$ cat src/rtl/pong_pkg.sv
// Shared Pong constants: match FSM encoding, score/level widths and round limits.
package pong_pkg;

    localparam int unsigned STATE_W = 3;
    localparam int unsigned SCORE_W = 3;
    localparam int unsigned LEVEL_W = 3;
    localparam int unsigned WINNER_W = 2;

    localparam int unsigned WIN_SCORE_DEF = 7;
    localparam int unsigned MAX_LEVEL_DEF = 7;

    typedef logic [STATE_W-1:0] match_state_t;

    localparam match_state_t ST_IDLE  = 3'd0;
    localparam match_state_t ST_SERVE = 3'd1;
    localparam match_state_t ST_PLAY  = 3'd2;
    localparam match_state_t ST_PAUSE = 3'd3;
    localparam match_state_t ST_POINT = 3'd4;
    localparam match_state_t ST_LEVEL = 3'd5;
    localparam match_state_t ST_OVER  = 3'd6;

endpackage

$ cat src/rtl/match_timer.sv
// Loadable down-counter that parks at zero; shared by the serve and point delays.
module match_timer #(
    parameter int unsigned CNT_W = 26
) (
    input  logic             clk,
    input  logic             reset,
    input  logic             load,
    input  logic [CNT_W-1:0] load_val,
    output logic             zero_c
);

    logic [CNT_W-1:0] count;

    always_ff @(posedge clk or negedge reset) begin
        if (!reset) begin
            count <= '0;
        end else if (load) begin
            count <= load_val;
        end else if (count != '0) begin
            count <= count - CNT_W'(1);
        end
    end

    assign zero_c = (count == '0);

endmodule

$ cat src/rtl/pong_match_ctrl.sv
// Pong match sequencer: serve/play/pause/point/level/game-over flow driving ball,
// paddles, score clear, level and audio pulses.
module pong_match_ctrl
    import pong_pkg::*;
#(
    parameter int unsigned WIN_SCORE = WIN_SCORE_DEF,
    parameter int unsigned MAX_LEVEL = MAX_LEVEL_DEF,
    parameter int unsigned SERVE_DLY = 25_000_000,
    parameter int unsigned POINT_DLY = 50_000_000,
    parameter int unsigned CNT_W     = 26
) (
    input  logic                clk,
    input  logic                reset,
    input  logic                start_sw,
    input  logic                pause_sw,
    input  logic                p1_point,
    input  logic                p2_point,
    input  logic [SCORE_W-1:0]  p1_total,
    input  logic [SCORE_W-1:0]  p2_total,
    output logic                ball_run,
    output logic                round_rst_n,
    output logic                score_clr,
    output logic [LEVEL_W-1:0]  level,
    output logic                lvl_up,
    output logic                win,
    output logic [WINNER_W-1:0] winner,
    output logic [STATE_W-1:0]  state_o
);

    logic start_m, start_s, start_s_d;
    logic pause_m, pause_s;

    match_state_t state_q, state_d;

    logic                score_clr_d, lvl_up_d, win_d;
    logic                ball_run_d, round_rst_n_d;
    logic [LEVEL_W-1:0]  level_d;
    logic [WINNER_W-1:0] winner_d;

    logic             start_edge_c;
    logic             p1_win_c, p2_win_c;
    logic             timer_load_c;
    logic [CNT_W-1:0] timer_val_c;
    logic             timer_zero_c;

    // Two-flop synchronisers plus a delayed copy of start for edge detection
    always_ff @(posedge clk or negedge reset) begin
        if (!reset) begin
            start_m   <= 1'b0;
            start_s   <= 1'b0;
            start_s_d <= 1'b0;
            pause_m   <= 1'b0;
            pause_s   <= 1'b0;
        end else begin
            start_m   <= start_sw;
            start_s   <= start_m;
            start_s_d <= start_s;
            pause_m   <= pause_sw;
            pause_s   <= pause_m;
        end
    end

    assign start_edge_c = start_s & ~start_s_d;
    assign p1_win_c     = (p1_total >= SCORE_W'(WIN_SCORE));
    assign p2_win_c     = (p2_total >= SCORE_W'(WIN_SCORE));

    always_comb begin
        state_d     = state_q;
        score_clr_d = 1'b0;
        lvl_up_d    = 1'b0;
        win_d       = 1'b0;
        level_d     = level;
        winner_d    = winner;

        case (state_q)
            ST_IDLE: begin
                if (start_edge_c) begin
                    score_clr_d = 1'b1;
                    level_d     = '0;
                    winner_d    = '0;
                    state_d     = ST_SERVE;
                end
            end
            ST_SERVE: begin
                if (!start_s)          state_d = ST_IDLE;
                else if (timer_zero_c) state_d = ST_PLAY;
            end
            ST_PLAY: begin
                if (!start_s)                  state_d = ST_IDLE;
                else if (p1_point || p2_point) state_d = ST_POINT;
                else if (pause_s)              state_d = ST_PAUSE;
            end
            ST_PAUSE: begin
                if (!start_s)      state_d = ST_IDLE;
                else if (!pause_s) state_d = ST_PLAY;
            end
            ST_POINT: begin
                // Totals have settled by the time the freeze expires
                if (!start_s) begin
                    state_d = ST_IDLE;
                end else if (timer_zero_c) begin
                    if (p1_win_c || p2_win_c) begin
                        winner_d = {p2_win_c, p1_win_c};
                        win_d    = 1'b1;
                        state_d  = (level < LEVEL_W'(MAX_LEVEL)) ? ST_LEVEL : ST_OVER;
                    end else begin
                        state_d = ST_SERVE;
                    end
                end
            end
            ST_LEVEL: begin
                if (!start_s) begin
                    state_d = ST_IDLE;
                end else begin
                    if (level < LEVEL_W'(MAX_LEVEL)) level_d = level + LEVEL_W'(1);
                    lvl_up_d    = 1'b1;
                    score_clr_d = 1'b1;
                    state_d     = ST_SERVE;
                end
            end
            ST_OVER: begin
                if (!start_s) state_d = ST_IDLE;
            end
            default: state_d = ST_IDLE;
        endcase
    end

    // Outputs decode from the next state so they line up with state_o
    assign ball_run_d    = (state_d == ST_PLAY);
    assign round_rst_n_d = (state_d == ST_PLAY) || (state_d == ST_PAUSE) || (state_d == ST_POINT);
    assign timer_load_c  = (state_d != state_q) && ((state_d == ST_SERVE) || (state_d == ST_POINT));
    assign timer_val_c   = (state_d == ST_SERVE) ? CNT_W'(SERVE_DLY - 1) : CNT_W'(POINT_DLY - 1);

    always_ff @(posedge clk or negedge reset) begin
        if (!reset) begin
            state_q     <= ST_IDLE;
            ball_run    <= 1'b0;
            round_rst_n <= 1'b0;
            score_clr   <= 1'b0;
            level       <= '0;
            lvl_up      <= 1'b0;
            win         <= 1'b0;
            winner      <= '0;
        end else begin
            state_q     <= state_d;
            ball_run    <= ball_run_d;
            round_rst_n <= round_rst_n_d;
            score_clr   <= score_clr_d;
            level       <= level_d;
            lvl_up      <= lvl_up_d;
            win         <= win_d;
            winner      <= winner_d;
        end
    end

    assign state_o = state_q;

    match_timer #(
        .CNT_W(CNT_W)
    ) u_timer (
        .clk     (clk),
        .reset   (reset),
        .load    (timer_load_c),
        .load_val(timer_val_c),
        .zero_c  (timer_zero_c)
    );

endmodule

$ cat config.mk
export PLATFORM = asap7
export DESIGN_NAME = pong_match_ctrl
export DESIGN_NICKNAME = d
export VERILOG_FILES = /design/src/rtl/pong_pkg.sv /design/src/rtl/match_timer.sv /design/src/rtl/pong_match_ctrl.sv
export SDC_FILE = /design/constraint.sdc
export NUM_CORES = 1
export LEC_CHECK = 0
export BUFFER_PORTS_ARGS = -buffer_cell BUFx4_ASAP7_75t_R
export CORE_MARGIN = 1.2
export CORE_UTILIZATION = 57
export CORNER = TC
export DETAILED_ROUTE_END_ITERATION = 8
export PLACE_DENSITY = 0.79
export SLEW_MARGIN = 20
export SYNTH_ARGS = -nofsm -noshare
export SYNTH_HDL_FRONTEND = slang
export SYNTH_HIERARCHICAL = 1
export SYNTH_MINIMUM_KEEP_SIZE = 0
export SYNTH_SLANG_ARGS = --single-unit
$ cat constraint.sdc
# times in ps, capacitances in fF
create_clock -name clk -period 750 [get_ports clk]
set_input_delay 0 -clock clk [delete_from_list [all_inputs] [get_ports clk]]
set_output_delay 0 -clock clk [all_outputs]
set_load 5 [all_outputs]
==> metrics.cfg, run 1 <==
[synthesis]
synthArstFlopShare_pct=100.0
syn_area_per_cell_um2=0.1460
syn_inst=263
synth_ff_type=DFFASRHQNx1
yosys-top-cells-count=DFFASRHQNx1, INVx1, OA21x2
netlist-cell-type-count=42
synth.largest_area_cell=DFFASRHQNx1
synth_most_common_cell=DFFASRHQNx1
ys_seq_elements=44
synth.yosys.warnings=33
yosys-top-cells-area=DFFASRHQNx1, OA21x2, AND2x2, AO21x1, XNOR2x2
ys_seq_area_share_pct=43.43
syn_area_um2=38.40
yosysTopAreaCellShare_pct=43.43

[timing]
setup_slack_ps=117.2
skew_ps=6.049
drv_slew=0
rsz0062_at_grt=no
finalSetupTns_ps=0
relSlewSlack_pct=39.05
period_minus_slack_ps=632.8
fin_crit_sh_pct=84.38
clock.fmax_mhz=1580
worst_slew_pin_slew_ps=195.1
hold_viol=0
setup_viol=0

[worst_setup_path]
slowest_stage=INVx1
cp-start-kind=flop
crit_type=reg2reg
critPathCaptureType=flop
max_stage_delay_ps=94
path_buf_inv=2
critical_path_required_ps=789
crit_family=simple AND/OR/NAND/NOR gates
worstPathArrival_ps=672
path_cells=AND5x2 > AND2x2 > AND5x1 > AND5x1 > AOI221x1 > INVx3 > OA211x2 > INVx1 > AND2x2 > AO221x1 > OAI21x1 > AO21x1
crit_fanout=29

[clocking]
cts-buffers-inserted=5
cts_tree=built
cts_max_level=2
clockRootBuffer=BUFx2
cts_setup_buffers=0
clk_pin_slew_ps=39
insertion_delay_ps=55
clockBufferDepth=2
numClockSinks=44

[route]
vias_per_cell=6.425
antenna_left=0
drc=0
dr.pass1.iters=4
wl_um=664
drt_iter0_drc=104
vias=2705
routedWlPerCell_um=1.577

[global_routing]
grt_pass1_wl_um=1084
grt_max_degree=45
grt_pass1_vias=2340
track_usage_pct=7.378
gr-total-overflow=0

[place]
portBuffers=24
gp_congestion=0.5682
place_hpwl_um=460.2
dp_slack_ps=130.0

[die]
start_util_pct=60.15
die_area_um2=112.5
ioPinCount=25
die_x_um=10.61
num_rows=29
fp.dieH_um=10.61
coreArea_um2=63.85

[layout]
fillCellCount=354
final_layout_size_suffix_gt1_share_pct=36.36
diodes=0
num-nets-final=374
syn2layout_area_growth_pct=20.12

[power]
powerDensity_nw_per_um2=4424
vdd_drop_max_mv=1.164
p_leak_nw=32.81

[job]
cap_violations=0

[min_path]
hp-class=in2reg

[outcome]
run_status=completed

## worst register-to-register path, stage delays in order, from the launching register on
cell and delay (ps):
DFFASRHQNx1 88, AND5x2 55, AND2x2 31, AND5x1 47, AND5x1 50, AOI221x1 46
INVx3 16, OA211x2 70, INVx1 100, AND2x2 50, AO221x1 34, OAI21x1 9
AO21x1 21
## sequential cells by signal (all words and copies together), names as in the netlist
register / count
win: 1
start_m: 1
ball_run: 1
level: 3
start_s_d: 1
pause_s: 1
pause_m: 1
start_s: 1
state_o: 3
round_rst_n: 1
lvl_up: 1
winner: 2
u_timer/count: 26
score_clr: 1
## cells in the final DEF (no fill, tap or decap), types with 2 or more instances in the layout
master,instances
INVx3,2
OA21x2,21
AOI211x1,3
OAI21x1,3
TIEHIx1,61
AO22x2,2
OA211x2,4
NAND2x1,5
XNOR2x1,3
DFFASRHQNx1,44
AND5x1,10
NOR2x1,9
AND3x1,16
BUFx4,24
INVx1,24
AND4x1,9
TIELOx1,4
AO32x1,2
OR2x2,7
AOI21x1,6
BUFx2,26
AO21x1,20
BUFx8,2
AND4x2,5
OR3x1,6
AND2x2,20
XNOR2x2,10
## power by group
group / total [mW] / switching (mW) / internal, mW
combinational: 0.0672 / 0.0268 / 0.0403
sequential: 0.0987 / 0.0212 / 0.0774
clock: 0.0382 / 0.0219 / 0.0163
total: 0.204 / 0.0700 / 0.134
## logic make-up after synthesis
family	synth area share [%]
and+or+nand+nor	23.50
AOI/OAI and AO/OA	19.40
DFF	43.43
buffers and inverters	7.365
xor gates and xnor gates	5.961
other	0.3417
## timing repair
item                                   4_1_cts  5_1_grt
hold buffers                                21        0
endpoints found under the hold margin       52        0
gates resized for setup                      0        0
## metal layers
metal | wire length (µm) | GRT usage (%) | vias to the layer above
M7 | 0 | 0 | -
M4 | 69 | 2.021 | 27
M3 | 323 | 14.25 | 183
M5 | 27 | 2.357 | 0
M1 | - | - | 1051
M2 | 243 | 17.48 | 1444
M6 | 0 | 0 | 0
## area by class of cell
type	count	area [µm²]	area share (%)
clock inverter	1	0.07290	0.1580
sequential	44	16.68	36.16
tap	58	1.691	3.666
clock buffer	7	0.7144	1.549
tie	65	2.843	6.163
timing repair buffer	45	3.980	8.628
multi-input combinational	173	18.76	40.68
inverter	28	1.385	3.003
## worst paths after layout
| check | from | endpoint | slack (ps) | cells past startpoint |
|---|---|---|---|---|
| hold / removal | p2_total[1] | win | 3 | 3 |
| hold reg to reg | pause_m | pause_s | 44 | 1 |
| setup reg to reg | u_timer/count[0] | u_timer/count[12] | 117 | 12 |
| min in group asynchronous | reset | u_timer/count[0] | 14 | 3 |
| setup / recovery | u_timer/count[0] | u_timer/count[12] | 117 | 12 |
| max in group asynchronous | reset | winner[0] | 692 | 3 |
## stage by stage
stage | area [µm²] | cells | hold WS, ps | util (%) | power (mW)
after global routing | 46.13 | 421 | 0.2846 | 72.25 | 0.2112
after CTS | 46.13 | 421 | 0.03583 | 72.25 | 0.2039
final | 46.13 | 421 | 2.569 | 72.25 | 0.2041
after detailed placement | 43.81 | 392 | 12.57 | 68.62 | 0.1655
after global placement | 43.81 | 392 | 12.54 | 68.62 | 0.1649
after floorplan | 41.12 | 325 | -21.16 | - | 0.1598
Note: power is estimated with default switching activity, not from simulation.
==> run 2: changes to the inputs <==
--- a/config.mk
+++ b/config.mk
@@ -7,7 +7,7 @@
 export LEC_CHECK = 0
 export BUFFER_PORTS_ARGS = -buffer_cell BUFx4_ASAP7_75t_R
 export CORE_MARGIN = 1.2
-export CORE_UTILIZATION = 57
+export CORE_UTILIZATION = 54
 export CORNER = TC
 export DETAILED_ROUTE_END_ITERATION = 8
 export PLACE_DENSITY = 0.79
==> constraint.sdc (replaced) <==
# times in ps, capacitances in fF
create_clock -name clk -period 508 [get_ports clk]
set_input_delay 0 -clock clk [delete_from_list [all_inputs] [get_ports clk]]
set_output_delay 0 -clock clk [all_outputs]
set_load 5 [all_outputs]
==> run 2 against run 1 <==
Net effect:
- sequential share of layout area shrank 0.69 points
- flip-flop and latch count unchanged
- first-iteration DRC count is 33% lower
- critical path depth up 1
- clock power is 37% higher
- global-route usage fell by 0.090 points
- non-clock buffer count grew 11
- critical endpoint is now u_timer/count[17]
==> metrics.cfg, run 2 (synthesis gave the netlist of run 1 again) <==
[route]
m3WireLength_um=357  ; was 323 µm
antenna_left=0  ; unchanged
vias=2810  ; was 2705
route.layer.m2.wl_um=248  ; was 243 µm
drc=0  ; unchanged
routedWlPerCell_um=1.574  ; was 1.577 µm
dr.pass1.iters=4  ; unchanged
route.m4.wl_um=55  ; was 69 µm
drt_iter0_drc=70  ; was 104
wl_um=683  ; was 664 µm
vias_per_cell=6.475  ; was 6.425

[clocking]
cts-buffers-inserted=5  ; unchanged
numClockSinks=44  ; unchanged
post_cts_resized=0  ; unchanged
insertion_delay_ps=56  ; was 55 ps
cts_tree=built  ; unchanged
clockBufferDepth=2  ; unchanged
clockRootBuffer=BUFx2  ; unchanged
clk_pin_slew_ps=42  ; was 39 ps
cts_setup_buffers=0  ; unchanged
cts_max_level=2  ; unchanged
hold_buffers=22  ; was 21

[layout]
syn2layout_area_growth_pct=22.47  ; was 20.12%
final_cell_mix=TIEHIx1, DFFASRHQNx1, BUFx2  ; unchanged
diodes=0  ; unchanged
final_common_cell=TIEHIx1  ; unchanged
stdcell_area_um2=47.04  ; was 46.13 µm²
fillCellCount=374  ; was 354
post-route-util_pct=69.38  ; was 72.25%
num-nets-final=385  ; was 374
largest_register_ffs=26  ; unchanged
final_layout_size_suffix_gt1_share_pct=38.24  ; was 36.36%
top_register=u_timer/count  ; unchanged
instances_no_fill=434  ; was 421

[timing]
rsz0062_at_grt=no  ; unchanged
drv_slew=0  ; unchanged
setup_slack_ps=20.49  ; was 117.2 ps
setup_viol=0  ; unchanged
whs_ps=1.880  ; was 2.569 ps
finalSetupTns_ps=0  ; unchanged
relSlewSlack_pct=34.87  ; was 39.05%
skew_ps=6.888  ; was 6.049 ps
fin_crit_sh_pct=95.97  ; was 84.38%
period_minus_slack_ps=487.5  ; was 632.8 ps
clock.fmax_mhz=2051  ; was 1580 MHz
worst_slew_pin_slew_ps=208.4  ; was 195.1 ps
hold_viol=0  ; unchanged

[power]
swShare_pct=34.75  ; was 34.30%
clock_power_share_pct=17.1  ; was 18.7%
comb_power_share_pct=36.8  ; was 32.9%
internal-power_mw=0.1990  ; was 0.1340 mW
p_total_mw=0.3050  ; was 0.2041 mW
pwr-share-seq_pct=46.0  ; was 48.4%
powerDensity_nw_per_um2=6484  ; was 4424 nW/µm²
p_sw_mw=0.1060  ; was 0.07000 mW
vdd_drop_max_mv=1.734  ; was 1.164 mV
p_leak_nw=33.95  ; was 32.81 nW

[place]
post_dp_cell_area_um2=44.66  ; was 43.81 µm²
gp_congestion=0.5580  ; was 0.5682
dp_slack_ps=30.26  ; was 130.0 ps
portBuffers=24  ; unchanged
place_inst=403  ; was 392
place_hpwl_um=488.9  ; was 460.2 µm

[worst_setup_path]
crit_type=reg2reg  ; unchanged
worstPathArrival_ps=526  ; was 672 ps
path_buf_inv=4  ; was 2
cp_num_cells=13  ; was 12
slowest_stage=DFFASRHQNx1  ; was INVx1
path_cells=AND5x2 > AND2x2 > AND5x1 > INVx1 > AO32x1 > AND2x2 > AOI221x1 > INVx3 > OA211x2 > INVx1 > BUFx3 > OA21x2 > OA21x2  ; was AND5x2 > AND2x2 > AND5x1 > AND5x1 > AOI221x1 > INVx3 > OA211x2 > INVx1 > AND2x2 > AO221x1 > OAI21x1 > AO21x1
critical_path_required_ps=547  ; was 789 ps
cp-start-kind=flop  ; unchanged
r2r_cells=13  ; was 12
crit_fanout=11  ; was 29
max_stage_delay_ps=83  ; was 94 ps
critPathCaptureType=flop  ; unchanged
crit_family=simple AND/OR/NAND/NOR gates  ; unchanged

[global_routing]
track_usage_pct=7.288  ; was 7.378%
grt_pass1_vias=2548  ; was 2340
grt_pass1_wl_um=1161  ; was 1084 µm
gr-total-overflow=0  ; unchanged
grt_max_degree=45  ; unchanged

[die]
coreArea_um2=67.80  ; was 63.85 µm²
die_area_um2=117.4  ; was 112.5 µm²
ioPinCount=25  ; unchanged
start_util_pct=56.65  ; was 60.15%
num_rows=30  ; was 29
die_x_um=10.83  ; was 10.61 µm
fp.dieH_um=10.83  ; was 10.61 µm

[outcome]
run_status=completed  ; unchanged

[min_path]
whs_path_depth=3  ; unchanged
hp-class=in2reg  ; unchanged

[job]
cap_violations=0  ; unchanged

-- run 2: changes by cell type in the layout (fill, tap and decap cells not counted) --
cell   before  now
BUFx3       0    9
BUFx2      26   29
BUFx8       2    1
INVx3       2    1
INVx4       1    2
-- run 2: layout make-up --
cell class	count	area [µm²]	share of cell area, %
clock inverters	1	0.08748	0.1860
well taps	60	1.750	3.720
clock buffers	7	0.6124	1.302
tie cells	65	2.843	6.045
multi-input cells	173	18.76	39.89
repair buffers	56	4.913	10.45
flip-flops and latches	44	16.68	35.46
inverters	28	1.385	2.945
-- run 2: power by group through the flow --
stage / sequential (mW) / combinational, mW / clock (mW)
2_1_floorplan: 0.138 / 0.0982 / 0
3_3_place_gp: 0.143 / 0.108 / 0
3_5_place_dp: 0.143 / 0.109 / 0
4_1_cts: 0.140 / 0.112 / 0.0526
5_1_grt: 0.142 / 0.118 / 0.0558
6_report: 0.140 / 0.112 / 0.0522
-- run 2: tightest hold or removal path, stage by stage --
cell and delay (ps):
BUFx4 22, AO33x2 33, AND2x2 24
-- run 2: worst paths after layout --
kind / startpoint / slack (ps) / to
setup / recovery: u_timer/count[1] / 20 / u_timer/count[17]
hold / removal: p1_total[1] / 2 / win
setup reg to reg: u_timer/count[1] / 20 / u_timer/count[17]
hold reg to reg: pause_m / 45 / pause_s
max in group asynchronous: reset / 443 / u_timer/count[19]
min in group asynchronous: reset / 7 / winner[1]
-- run 2: metal layers --
layer / track usage, % / part of all wire, %
M7: 0 / 0
M2: 16.31 / 36
M4: 1.662 / 8.1
M6: 0 / 0
M3: 15.35 / 52
M5: 1.995 / 3.1
==> run 3: changes to the inputs <==
--- a/config.mk
+++ b/config.mk
@@ -10,8 +10,7 @@
 export CORE_UTILIZATION = 54
 export CORNER = TC
 export DETAILED_ROUTE_END_ITERATION = 8
-export PLACE_DENSITY = 0.79
-export SLEW_MARGIN = 20
+export PLACE_DENSITY = 0.89
 export SYNTH_ARGS = -nofsm -noshare
 export SYNTH_HDL_FRONTEND = slang
 export SYNTH_HIERARCHICAL = 1
==> run 3 against run 2 <==
Net effect:
- critical path depth unchanged
- sequential share of layout area decreased by 0.49 points
- die area unchanged
- flip-flop and latch count unchanged
- critical endpoint is now u_timer/count[16]
==> metrics.cfg, run 3 (synthesis gave the netlist of run 1 again) <==
[route]
vias=2768  ; was 2810
wl_um=701  ; was 683 µm
drc=0  ; unchanged
route.layer.m2.wl_um=249  ; was 248 µm
drt_iter0_drc=57  ; was 70
route.m4.wl_um=52  ; was 55 µm
m3WireLength_um=379  ; was 357 µm
dr.pass1.iters=4  ; unchanged
routedWlPerCell_um=1.590  ; was 1.574 µm
vias_per_cell=6.277  ; was 6.475
antenna_left=0  ; unchanged

[worst_setup_path]
cp-start-kind=flop  ; unchanged
critPathCaptureType=flop  ; unchanged
r2r_cells=13  ; unchanged
crit_fanout=9  ; was 11
critical_path_required_ps=546  ; was 547 ps
worstPathArrival_ps=522  ; was 526 ps
crit_type=reg2reg  ; unchanged

[timing]
period_minus_slack_ps=484.4  ; was 487.5 ps
skew_ps=5.522  ; was 6.888 ps
rsz0062_at_grt=no  ; unchanged
relSlewSlack_pct=40.34  ; was 34.87%
clock.fmax_mhz=2064  ; was 2051 MHz
drv_slew=0  ; unchanged
hold_viol=0  ; unchanged
setup_viol=0  ; unchanged
worst_slew_pin_slew_ps=190.9  ; was 208.4 ps
finalSetupTns_ps=0  ; unchanged
fin_crit_sh_pct=95.36  ; was 95.97%

[power]
powerDensity_nw_per_um2=6555  ; was 6484 nW/µm²
p_total_mw=0.3126  ; was 0.3050 mW
vdd_drop_max_mv=2.173  ; was 1.734 mV
p_leak_nw=34.87  ; was 33.95 nW

[layout]
final_layout_size_suffix_gt1_share_pct=39.37  ; was 38.24%
top_register=u_timer/count  ; unchanged
num-nets-final=393  ; was 385
diodes=0  ; unchanged
syn2layout_area_growth_pct=24.18  ; was 22.47%
final_cell_mix=TIEHIx1, DFFASRHQNx1, BUFx2  ; unchanged
final_common_cell=TIEHIx1  ; unchanged
largest_register_ffs=26  ; unchanged

[die]
die_x_um=10.83  ; unchanged
ioPinCount=25  ; unchanged
coreArea_um2=67.80  ; unchanged
fp.dieH_um=10.83  ; unchanged
start_util_pct=56.65  ; unchanged
num_rows=30  ; unchanged
die_area_um2=117.4  ; unchanged

[clocking]
cts_tree=built  ; unchanged
cts-buffers-inserted=5  ; unchanged
clk_pin_slew_ps=39  ; was 42 ps
insertion_delay_ps=55  ; was 56 ps
numClockSinks=44  ; unchanged
clockRootBuffer=BUFx2  ; unchanged
clockBufferDepth=2  ; unchanged
cts_max_level=2  ; unchanged
post_cts_resized=0  ; unchanged

[job]
cap_violations=0  ; unchanged

[place]
gp_congestion=0.5543  ; was 0.5580
portBuffers=24  ; unchanged
place_hpwl_um=502.8  ; was 488.9 µm

[min_path]
whs_path_depth=3  ; unchanged
hp-class=in2reg  ; unchanged

[global_routing]
grt_pass1_vias=2635  ; was 2548
track_usage_pct=7.433  ; was 7.288%
grt_pass1_wl_um=1197  ; was 1161 µm
grt_max_degree=45  ; unchanged
gr-total-overflow=0  ; unchanged

[outcome]
run_status=completed  ; unchanged

run 3: changes by cell type in the layout (fill, tap and decap cells not counted), sizes merged:
cell,previous run,this run
BUF,63,70
run 3: layout make-up:
cell class | instances | area [µm²]
Fill cell | 340 | 20.11
Multi-Input combinational cell | 173 | 18.76
Sequential cell | 44 | 16.68
Timing Repair Buffer | 64 | 5.613
Tie cell | 65 | 2.843
Tap cell | 60 | 1.750
Inverter | 28 | 1.385
Clock buffer | 6 | 0.5686
Clock inverter | 1 | 0.08748
run 3: worst max-delay path: stages (launching register included):
cell	delay, ps
DFFASRHQNx1	75
AND5x2	46
AND2x2	26
AND5x1	46
INVx1	20
AO32x1	33
AND2x2	20
AOI221x1	33
INVx3	12
OA211x2	36
INVx1	34
BUFx3	33
AND2x2	27
AO22x1	24
run 3: repair_timing:
| action | 4_1_cts | 5_1_grt |
|---|---|---|
| endpoints found under the setup margin | 0 | 6 |
| setup buffers | 0 | 7 |
| endpoints found under the hold margin | 52 | 1 |
| hold buffers | 22 | 1 |
run 3: metrics by stage:
stage	cells	hold WS (ps)	setup WS (ps)	util, %	cell area [µm²]
2_1_floorplan	325	-21.16	16.82	-	41.12
3_3_place_gp	404	12.57	30.35	66.00	44.75
3_5_place_dp	404	12.73	19.01	66.00	44.75
4_1_cts	433	0.5636	10.98	69.33	47.01
5_1_grt	441	1.168	4.504	70.34	47.69
6_report	441	3.853	23.59	70.34	47.69
run 3: final timing paths:
path | start | to | slack [ps]
setup / recovery | u_timer/count[3] | u_timer/count[16] | 24
hold / removal | p1_total[1] | win | 4
setup reg to reg | u_timer/count[3] | u_timer/count[16] | 24
hold reg to reg | start_m | start_s | 45
max in group asynchronous | reset | state_o[2] | 453
min in group asynchronous | reset | u_timer/count[14] | 15
run 3: metal layers:
metal | track usage [%] | share of wire (%) | up-vias
M1 | - | - | 1088
M2 | 15.40 | 36 | 1505
M3 | 16.88 | 54 | 151
M4 | 1.430 | 7.4 | 24
M5 | 2.030 | 2.9 | 0
M6 | 0 | 0 | 0
M7 | 0 | 0 | -
run 3: where the power goes:
| part | total [mW] | leakage (nW) | internal (mW) | switching, mW |
|---|---|---|---|---|
| Sequential | 0.137 | 7.42 | 0.114 | 0.0224 |
| Combinational | 0.125 | 26.7 | 0.0720 | 0.0525 |
| Clock | 0.0514 | 0.750 | 0.0193 | 0.0321 |
| Total | 0.313 | 34.9 | 0.206 | 0.107 |
